File: config.mk
export PLATFORM = asap7
export DESIGN_NAME = stk_rsp_q
export DESIGN_NICKNAME = d
export VERILOG_FILES = /design/src/rtl/cfg_pkg.sv /design/src/rtl/stk_pkg.sv /design/src/rtl/stk_rsp_fifo.sv /design/src/rtl/stk_rsp_q.sv
export SDC_FILE = /design/constraint.sdc
export NUM_CORES = 1
export LEC_CHECK = 0
export ABC_AREA = 1
export BUFFER_PORTS_ARGS = -buffer_cell BUFx2_ASAP7_75t_R
export CORE_ASPECT_RATIO = 1.1
export CORE_MARGIN = 1
export CORE_UTILIZATION = 30
export CORNER = TC
export CTS_CLUSTER_DIAMETER = 10
export DETAILED_ROUTE_END_ITERATION = 16
export PLACE_DENSITY_LB_ADDON = 0.05
export SLEW_MARGIN = 5
export SYNTH_ARGS = -nofsm -noshare
export SYNTH_HDL_FRONTEND = slang
export SYNTH_HIERARCHICAL = 1
export SYNTH_MINIMUM_KEEP_SIZE = 0
export SYNTH_SLANG_ARGS = --single-unit
export TNS_END_PERCENT = 20
File: constraint.sdc
# times in ps, capacitances in fF
create_clock -name clk -period 410 [get_ports clk]
set_clock_uncertainty 15 [all_clocks]
set_input_delay 20.5 -clock clk [delete_from_list [all_inputs] [get_ports clk]]
set_output_delay 20.5 -clock clk [all_outputs]
set_load 1 [all_outputs]
File: src/rtl/cfg_pkg.sv
// Purpose: system-wide configuration constants shared across the stack subsystem.
package cfg_pkg;

    localparam int unsigned ENGS_N = 4;

endpackage : cfg_pkg

File: src/rtl/stk_pkg.sv
// Purpose: stack pipe types and sizing shared by the writeback-side blocks.
package stk_pkg;

    typedef enum logic [1:0] {
        STS_OK  = 2'd0,
        STS_ERR = 2'd1,
        STS_TMO = 2'd2,
        STS_PAR = 2'd3
    } status_t;

    localparam int unsigned STATUS_W          = $bits(status_t);
    localparam int unsigned STK_RSP_Q_DEPTH_N = 4;
    localparam int unsigned RSP_DAT_W         = 128;

    // Response entry at the default data width.
    typedef struct packed {
        logic [RSP_DAT_W-1:0] dat;
        status_t              status;
    } rsp_ent_t;

endpackage : stk_pkg

File: src/rtl/stk_rsp_fifo.sv
// Purpose: one engine's response queue: storage, wrap-bit pointers, full/empty, credit flop.
// Ports:
//   clk, arst_n          clock, async active-low reset
//   i_push               write request from writeback (already one-hot qualified)
//   i_dat, i_status      entry payload
//   o_vld, i_rdy         head valid / consume handshake
//   o_dat, o_status      head payload (valid while o_vld)
//   o_cred_rtn           one-cycle pulse the cycle after each pop
//   o_ovf_c              push arrived while full with no pop (combinational)
module stk_rsp_fifo #(
    parameter int unsigned DEPTH_N = 4,
    parameter int unsigned DAT_W   = 128,
    parameter int unsigned STS_W   = 2
) (
    input  logic             clk,
    input  logic             arst_n,
    input  logic             i_push,
    input  logic [DAT_W-1:0] i_dat,
    input  logic [STS_W-1:0] i_status,
    output logic             o_vld,
    input  logic             i_rdy,
    output logic [DAT_W-1:0] o_dat,
    output logic [STS_W-1:0] o_status,
    output logic             o_cred_rtn,
    output logic             o_ovf_c
);

    localparam int unsigned IDX_W = $clog2(DEPTH_N);
    localparam int unsigned PTR_W = IDX_W + 1;
    localparam int unsigned ENT_W = DAT_W + STS_W;

    logic [ENT_W-1:0] mem_q [DEPTH_N];
    logic [ENT_W-1:0] mem_d [DEPTH_N];
    logic [PTR_W-1:0] wr_ptr_q, wr_ptr_d;
    logic [PTR_W-1:0] rd_ptr_q, rd_ptr_d;
    logic             cred_q, cred_d;

    logic empty, full, pop, push_ok;

    // Wrap bit distinguishes full from empty when the index bits match.
    assign empty   = (wr_ptr_q == rd_ptr_q);
    assign full    = (wr_ptr_q[IDX_W] != rd_ptr_q[IDX_W]) &&
                     (wr_ptr_q[IDX_W-1:0] == rd_ptr_q[IDX_W-1:0]);
    assign pop     = ~empty & i_rdy;
    // A pop in the same cycle frees the slot, so a push to a full queue still lands.
    assign push_ok = i_push & (~full | pop);
    assign o_ovf_c = i_push & full & ~pop;

    // Next-state for storage, pointers and credit.
    always_comb begin
        mem_d    = mem_q;
        wr_ptr_d = wr_ptr_q + PTR_W'(push_ok);
        rd_ptr_d = rd_ptr_q + PTR_W'(pop);
        cred_d   = pop;
        if (push_ok) begin
            mem_d[wr_ptr_q[IDX_W-1:0]] = {i_dat, i_status};
        end
    end

    // Control state; reset discards contents and any pending credit.
    always_ff @(posedge clk or negedge arst_n) begin
        if (!arst_n) begin
            wr_ptr_q <= '0;
            rd_ptr_q <= '0;
            cred_q   <= 1'b0;
        end else begin
            wr_ptr_q <= wr_ptr_d;
            rd_ptr_q <= rd_ptr_d;
            cred_q   <= cred_d;
        end
    end

    // Payload storage needs no reset: it is only observed behind o_vld.
    always_ff @(posedge clk) begin
        mem_q <= mem_d;
    end

    assign o_vld             = ~empty;
    assign {o_dat, o_status} = mem_q[rd_ptr_q[IDX_W-1:0]];
    assign o_cred_rtn        = cred_q;

endmodule : stk_rsp_fifo

File: src/rtl/stk_rsp_q.sv
// Purpose: per-engine response queues behind the non-stallable stack writeback,
//          with credit return to admission and sticky error flags.
// Ports:
//   clk, arst_n                      clock, async active-low reset
//   i_rsp_vld/dat/status             one-hot (or zero) writeback response
//   o_eng_rsp_vld/dat/status, i_eng_rsp_rdy   per-engine head valid/ready channel
//   o_cred_rtn                       per-engine credit pulse, one per pop
//   o_err_ovf, o_err_mhot            sticky: push to full queue / multi-hot valid
//   o_busy                           any queue non-empty
module stk_rsp_q
    import stk_pkg::*;
#(
    parameter int unsigned ENGS_N  = cfg_pkg::ENGS_N,
    parameter int unsigned DEPTH_N = STK_RSP_Q_DEPTH_N,
    parameter int unsigned DAT_W   = 128
) (
    input  logic                       clk,
    input  logic                       arst_n,
    input  logic [ENGS_N-1:0]          i_rsp_vld,
    input  logic [DAT_W-1:0]           i_rsp_dat,
    input  logic [STATUS_W-1:0]        i_rsp_status,
    output logic [ENGS_N-1:0]          o_eng_rsp_vld,
    input  logic [ENGS_N-1:0]          i_eng_rsp_rdy,
    output logic [ENGS_N*DAT_W-1:0]    o_eng_rsp_dat,
    output logic [ENGS_N*STATUS_W-1:0] o_eng_rsp_status,
    output logic [ENGS_N-1:0]          o_cred_rtn,
    output logic                       o_err_ovf,
    output logic                       o_err_mhot,
    output logic                       o_busy
);

    logic              mhot_c;
    logic [ENGS_N-1:0] push;
    logic [ENGS_N-1:0] ovf_c;
    logic              err_ovf_q, err_ovf_d;
    logic              err_mhot_q, err_mhot_d;

    // More than one bit set: clearing the lowest set bit leaves something behind.
    assign mhot_c = |(i_rsp_vld & (i_rsp_vld - ENGS_N'(1)));
    assign push   = i_rsp_vld & {ENGS_N{~mhot_c}};

    for (genvar e = 0; e < ENGS_N; e++) begin : g_eng
        stk_rsp_fifo #(
            .DEPTH_N (DEPTH_N),
            .DAT_W   (DAT_W),
            .STS_W   (STATUS_W)
        ) u_fifo (
            .clk        (clk),
            .arst_n     (arst_n),
            .i_push     (push[e]),
            .i_dat      (i_rsp_dat),
            .i_status   (i_rsp_status),
            .o_vld      (o_eng_rsp_vld[e]),
            .i_rdy      (i_eng_rsp_rdy[e]),
            .o_dat      (o_eng_rsp_dat[e*DAT_W +: DAT_W]),
            .o_status   (o_eng_rsp_status[e*STATUS_W +: STATUS_W]),
            .o_cred_rtn (o_cred_rtn[e]),
            .o_ovf_c    (ovf_c[e])
        );
    end

    // Sticky error accumulation.
    always_comb begin
        err_ovf_d  = err_ovf_q | (|ovf_c);
        err_mhot_d = err_mhot_q | mhot_c;
    end

    always_ff @(posedge clk or negedge arst_n) begin
        if (!arst_n) begin
            err_ovf_q  <= 1'b0;
            err_mhot_q <= 1'b0;
        end else begin
            err_ovf_q  <= err_ovf_d;
            err_mhot_q <= err_mhot_d;
        end
    end

    assign o_err_ovf  = err_ovf_q;
    assign o_err_mhot = err_mhot_q;
    assign o_busy     = |o_eng_rsp_vld;

endmodule : stk_rsp_q

==> results.toml, run 1 <==
[clocking]
clk_path_buf_depth = 4
clk_latency_ps = 133
tritoncts = "done"
cts_sinks = 2110
clk_pin_slew_ps = 14
cts_max_level = 4
cts_buffers = 170
clock-root-buffer = "BUFx16f"

[timing]
drv_slew = 0
rsz0062_at_grt = "yes"
min_period_over_period_pct = 121.0
finalHoldViolations = 0
post-route-worst-setup-slack_ps = -86.05
setup-tns-final_ps = -40268
fin_crit_ps = 496.0
finalSetupViolations = 1439
tightest_slew_ps = 291.1
fmax_mhz = 2016
slew_headroom_pct = 9.030

[routing]
first_pass_iters = 7
vias = 135424
totalWireLength_um = 62880
antenna_left = 0
wl_per_cell_um = 3.670
drc_errors = 0
drtIter0Drc = 1680
avgViaCountPerCell = 7.904

[floorplanning]
core-area_sq_um = 6088
ios = 671
initial_core_util_pct = 30.07
die_h_um = 83.93
die_w_um = 76.48
core.rowCount = 303
dieArea_sq_um = 6419

[placed_design]
placedInstanceArea_sq_um = 1874
dp_hpwl_um = 38510
gp_congestion = 0.5554
port_buffers = 670
post-place-ws_ps = -5.857

[power]
ir_worst_vdd_mv = 6.647
p_leak_nw = 1767
fin_total_pwr_mw = 43.05
power.density_nw_per_um2 = 20380

[logic_synthesis]
seq_area_frac_synth_pct = 33.75
synth_cells = 14466
post_synth_num_cell_types = 29
yosys_warnings = 36
async_flop_share_pct = 1.422
syn_area_sq_um = 1831
avgSynthCellArea_sq_um = 0.1265
synth_seq_cells = 2110
synth_flop_cell = "DFFHQNx1"

[finish]
final_area_sq_um = 2112
syn2layout_area_growth_pct = 15.37
diodes = 0
nNetsFinal = 16228
layout_commonest_cell = "NAND2x1"
drive_above_1_share_pct = 19.18
mostFrequentLayoutCells = "NAND2x1 (2589), INVx1 (2100), NAND3x1 (2088)"

[worst_setup_path]
critPathKind = "flop to output pin"
critPathMaxFanout = 37
crit_chain = "BUFx3, BUFx12f, BUFx6f, BUFx6f, AO21x1, AO21x1, NAND2x1, BUFx2"
critical_path_required_ps = 375
endpoint_kind = "output pin"
cp.arrival_ps = 461
critPathBufInv = 5
r2r_start = "g_eng[3].u_fifo/wr_ptr_q[1]$_DFF_PN0_"
max_stage_delay_ps = 61
worstSetupStartpointType = "flop"
cp_top_family = "buffers and inverters"
crit_slowest_cell = "DFFASRHQNx1"
crit_start = "g_eng[1].u_fifo/rd_ptr_q[0]$_DFF_PN0_"

[grt]
grt_first_pass_wirelength_um = 83860
grt_util_all_layers_pct = 10.87
grt_overflow = 0
grt_start_max_net_pins = 75
first_global_vias = 121336

[hold_path]
holdCritStartpoint = "i_rsp_dat[80]"
hold_path_class = "primary input to flop"

[flow_run]
drv_cap = 0

[status]
status = "complete, but fails checks"
failed_checks = "negative setup slack"
power breakdown:
group	internal (mW)	total (mW)	switching, mW
logic	9.21	22.9	13.7
clock network	4.87	7.75	2.88
registers	10.9	12.4	1.45
total	25.0	43.0	18.0
worst min-delay path, stage by stage:
cell     delay, ps
BUFx2           13
BUFx2           15
BUFx2           16
BUFx2           16
BUFx2           16
BUFx2           53
NAND3x1         18
NAND2x1         10
cells in the mapped netlist (12+ instances only):
cell type	n	share of area [%]
BUFx6f	89	0.71
XNOR2x2	12	0.11
BUFx12f	66	0.95
AO21x1	2080	9.9
NAND2x1	2618	13
INVx1	2112	5.0
DFFHQNx1	2080	33
NOR2x1	14	0.067
XOR2x2	35	0.31
BUFx3	238	1.1
BUFx4f	22	0.14
NAND3x1	2088	18
BUFx5	42	0.27
OAI21x1	2085	13
DFFASRHQNx1	30	0.62
BUFx2	802	3.2
final cells by class:
class,instances,area [sq um]
clock buffers,226,86.05
clock inverters,80,15.40
fillers,28504,3976
inverters,2116,94.33
multi-input cells,8967,1004
flip-flops and latches,2110,617.9
well taps,911,26.56
tie cells,30,1.312
repair buffers,2689,266.0
repair inverters,4,0.6707
state kept, by name, indices dropped and copies added (netlist names):
register and count:
o_err_ovf 1, g_eng.u_fifo/rd_ptr_q 12, g_eng.u_fifo/o_cred_rtn 4, o_err_mhot 1, g_eng.u_fifo/mem_q 2080, g_eng.u_fifo/wr_ptr_q 12
routing by layer:
metal	routed length, um	GRT usage (%)
M6	0	0
M7	0	0
M2	26820	26.36
M3	30540	22.45
M4	4445	2.511
M5	1079	1.271
path summary, 6_finish.rpt:
kind | to | slack [ps] | cells past startpoint
hold / removal | g_eng[0].u_fifo/mem_q[82]$_DFFE_PP_ | 35 | 8
max in group asynchronous | g_eng[2].u_fifo/wr_ptr_q[0]$_DFF_PN0_ | 256 | 11
setup / recovery | o_eng_rsp_dat[193] | -86 | 8
min in group asynchronous | g_eng[2].u_fifo/o_cred_rtn$_DFF_PN0_ | 50 | 11
setup reg to reg | g_eng[3].u_fifo/mem_q[335]$_DFFE_PP_ | -55 | 5
hold reg to reg | g_eng[2].u_fifo/mem_q[100]$_DFFE_PP_ | 48 | 3
per-stage QoR:
| stage | utilization, % | hold WS, ps | cells |
|---|---|---|---|
| 2_1_floorplan | - | -15.66 | 14491 |
| 3_3_place_gp | 30.79 | 31.26 | 15513 |
| 3_5_place_dp | 30.79 | 31.19 | 15513 |
| 4_1_cts | 34.00 | 0.01917 | 16941 |
| 5_1_grt | 34.69 | 21.38 | 17133 |
| 6_report | 34.69 | 35.24 | 17133 |
cell families after synthesis:
| group | count (synthesis) | synth area share (%) |
|---|---|---|
| AND/OR/NAND/NOR | 4746 | 31.04 |
| AO/OA/AOI/OAI | 4173 | 23.27 |
| XOR/XNOR | 48 | 0.4213 |
| flip-flops | 2110 | 33.75 |
| other | 5 | 0.01195 |
| buffers and inverters | 3384 | 11.50 |
what timing repair did:
action	CTS	global route
pin swaps	59	154
setup buffers	43	114
endpoints found under the setup margin	523	1267
gates resized for setup	239	508
hold buffers	1043	0
endpoints found under the hold margin	2136	0
gates cloned	36	83
No activity file was read; power rests on OpenSTA's default activity.
==> run 2: changes to the inputs <==
--- a/config.mk
+++ b/config.mk
@@ -14,6 +14,7 @@
 export CTS_CLUSTER_DIAMETER = 10
 export DETAILED_ROUTE_END_ITERATION = 16
 export PLACE_DENSITY_LB_ADDON = 0.05
+export RECOVER_POWER = 25
 export SLEW_MARGIN = 5
 export SYNTH_ARGS = -nofsm -noshare
 export SYNTH_HDL_FRONTEND = slang
==> run 2 against run 1 <==
  * Critical endpoint unchanged
  * Power is essentially flat
  * Register-to-register slack lost 9 ps
  * Non-clock buffer count is the same
  * First-iteration DRC count shrank 0.60%
  * Final cell count is the same
  * The flow still finishes with violations (negative setup slack)
==> results.toml, run 2 (synthesis gave the netlist of run 1 again) <==
[clocking]
clk_latency_ps = 133
tritoncts = "done"
clk_pin_slew_ps = 14
cts_sinks = 2110
clk_path_buf_depth = 4
cts_buffers = 170
cts_max_level = 4
clock-root-buffer = "BUFx16f"

[timing]
tightest_slew_ps = 291.1
finalHoldViolations = 0
post-route-worst-setup-slack_ps = -86.03
finalSetupViolations = 1773
min_period_over_period_pct = 121.0
slew_headroom_pct = 9.025
drv_slew = 0
fin_crit_ps = 496.0
rsz0062_at_grt = "yes"
fmax_mhz = 2016

[floorplanning]
ios = 671
die_w_um = 76.48
die_h_um = 83.93
core-area_sq_um = 6088
core.rowCount = 303
initial_core_util_pct = 30.07
dieArea_sq_um = 6419

[placed_design]
placedInstanceArea_sq_um = 1874
dp_hpwl_um = 38510
port_buffers = 670
gp_congestion = 0.5554
post-place-ws_ps = -5.857

[hold_path]
holdCritStartpoint = "i_rsp_dat[80]"
hold_path_class = "primary input to flop"

[worst_setup_path]
cp.arrival_ps = 461
critPathKind = "flop to output pin"
critPathMaxFanout = 37
crit_start = "g_eng[1].u_fifo/rd_ptr_q[0]$_DFF_PN0_"
endpoint_kind = "output pin"
rr_worst_depth = 13
r2r_start = "g_eng[2].u_fifo/rd_ptr_q[1]$_DFF_PN0_"
worstSetupStartpointType = "flop"
worstReg2RegEnd = "g_eng[2].u_fifo/mem_q[206]$_DFFE_PP_"
critical_path_required_ps = 375
reg2reg_slack_ps = -64
crit_end = "o_eng_rsp_dat[193]"

[status]
failed_checks = "negative setup slack"
status = "complete, but fails checks"

[routing]
drtIter0Drc = 1670
first_pass_iters = 7
wl_per_cell_um = 3.670
vias = 135438
avgViaCountPerCell = 7.905
totalWireLength_um = 62880
antenna_left = 0
drc_errors = 0

[finish]
final_area_sq_um = 2112
syn2layout_area_growth_pct = 15.34
diodes = 0
top_register = "g_eng.u_fifo/mem_q"
largest_reg_flops = 2080
layout_commonest_cell = "NAND2x1"
reg_top3 = "g_eng.u_fifo/mem_q: 2080 flops, g_eng.u_fifo/rd_ptr_q: 12 flops, g_eng.u_fifo/wr_ptr_q: 12 flops"
mostFrequentLayoutCells = "NAND2x1 (2589), INVx1 (2100), NAND3x1 (2088)"
drive_above_1_share_pct = 19.15
nNetsFinal = 16228

[power]
p_leak_nw = 1766
intPower_mw = 25.02
clkPwrFrac_pct = 18.0
ir_worst_vdd_mv = 6.647
combPwrFrac_pct = 53.2
switching_share_pct = 41.85
fin_total_pwr_mw = 43.03
seq_power_share_pct = 28.8
power.density_nw_per_um2 = 20380
p_sw_mw = 18.01

[flow_run]
drv_cap = 0

[grt]
grt_overflow = 0
grt_util_all_layers_pct = 10.87
grt_start_max_net_pins = 75
first_global_vias = 121336
grt_first_pass_wirelength_um = 83860
## run 2: final cells by class
type / count / area [sq um]
Sequential cell: 2110 / 617.9
Timing Repair inverter: 4 / 0.6707
Inverter: 2116 / 94.33
Fill cell: 28506 / 3976
Clock inverter: 80 / 15.40
Tie cell: 30 / 1.312
Clock buffer: 226 / 86.05
Multi-Input combinational cell: 8967 / 1003
Tap cell: 911 / 26.56
Timing Repair Buffer: 2689 / 265.9
## run 2: timing repair
action / CTS / global route
gates cloned: 36 / 83
gates resized for setup: 239 / 508
hold buffers: 1043 / 0
setup endpoints to repair: 523 / 1267
pin swaps: 59 / 154
setup buffers: 43 / 114
endpoints found under the hold margin: 2136 / 0
## run 2: power groups by stage
stage          clock network (mW)  registers, mW  logic, mW
2_1_floorplan                   0           12.4       15.6
3_3_place_gp                    0           12.6       20.7
3_5_place_dp                    0           12.6       20.8
4_1_cts                      7.84           12.4       21.8
5_1_grt                      8.04           12.5       24.2
6_report                     7.75           12.4       22.9
## run 2: critical path, cell delays in order (launching register included)
cell         delay, ps
DFFASRHQNx1         61
BUFx3               26
BUFx12f             19
BUFx6f              31
BUFx6f              24
AO21x1              38
AO21x1              29
NAND2x1             26
BUFx2               27
## run 2: routing by layer
metal | share of wire, % | global-route usage [%] | wire length, um
M2 | 43 | 26.36 | 26830
M7 | 0 | 0 | 0
M3 | 49 | 22.45 | 30530
M6 | 0 | 0 | 0
M5 | 1.7 | 1.271 | 1080
M4 | 7.1 | 2.511 | 4441
## run 2: worst min path at each step
stage	endpoint	depth (start not counted)
after floorplan	g_eng[0].u_fifo/o_cred_rtn$_DFF_PN0_	0
after global placement	g_eng[2].u_fifo/o_cred_rtn$_DFF_PN0_	1
after detailed placement	g_eng[2].u_fifo/o_cred_rtn$_DFF_PN0_	1
after CTS	g_eng[0].u_fifo/mem_q[198]$_DFFE_PP_	8
after global routing	g_eng[2].u_fifo/mem_q[496]$_DFFE_PP_	8
final	g_eng[0].u_fifo/mem_q[82]$_DFFE_PP_	8
## run 2: metrics by stage
stage | std cells | util [%] | TNS [ps] | hold WS, ps
final | 17133 | 34.69 | -55539 | 35.24
after global routing | 17133 | 34.69 | -96146 | 21.38
after CTS | 16941 | 34.00 | -48376 | 0.01917
after detailed placement | 15513 | 30.79 | -16.04 | 31.19
after global placement | 15513 | 30.79 | -5.891 | 31.26
after floorplan | 14491 | - | 0 | -15.66
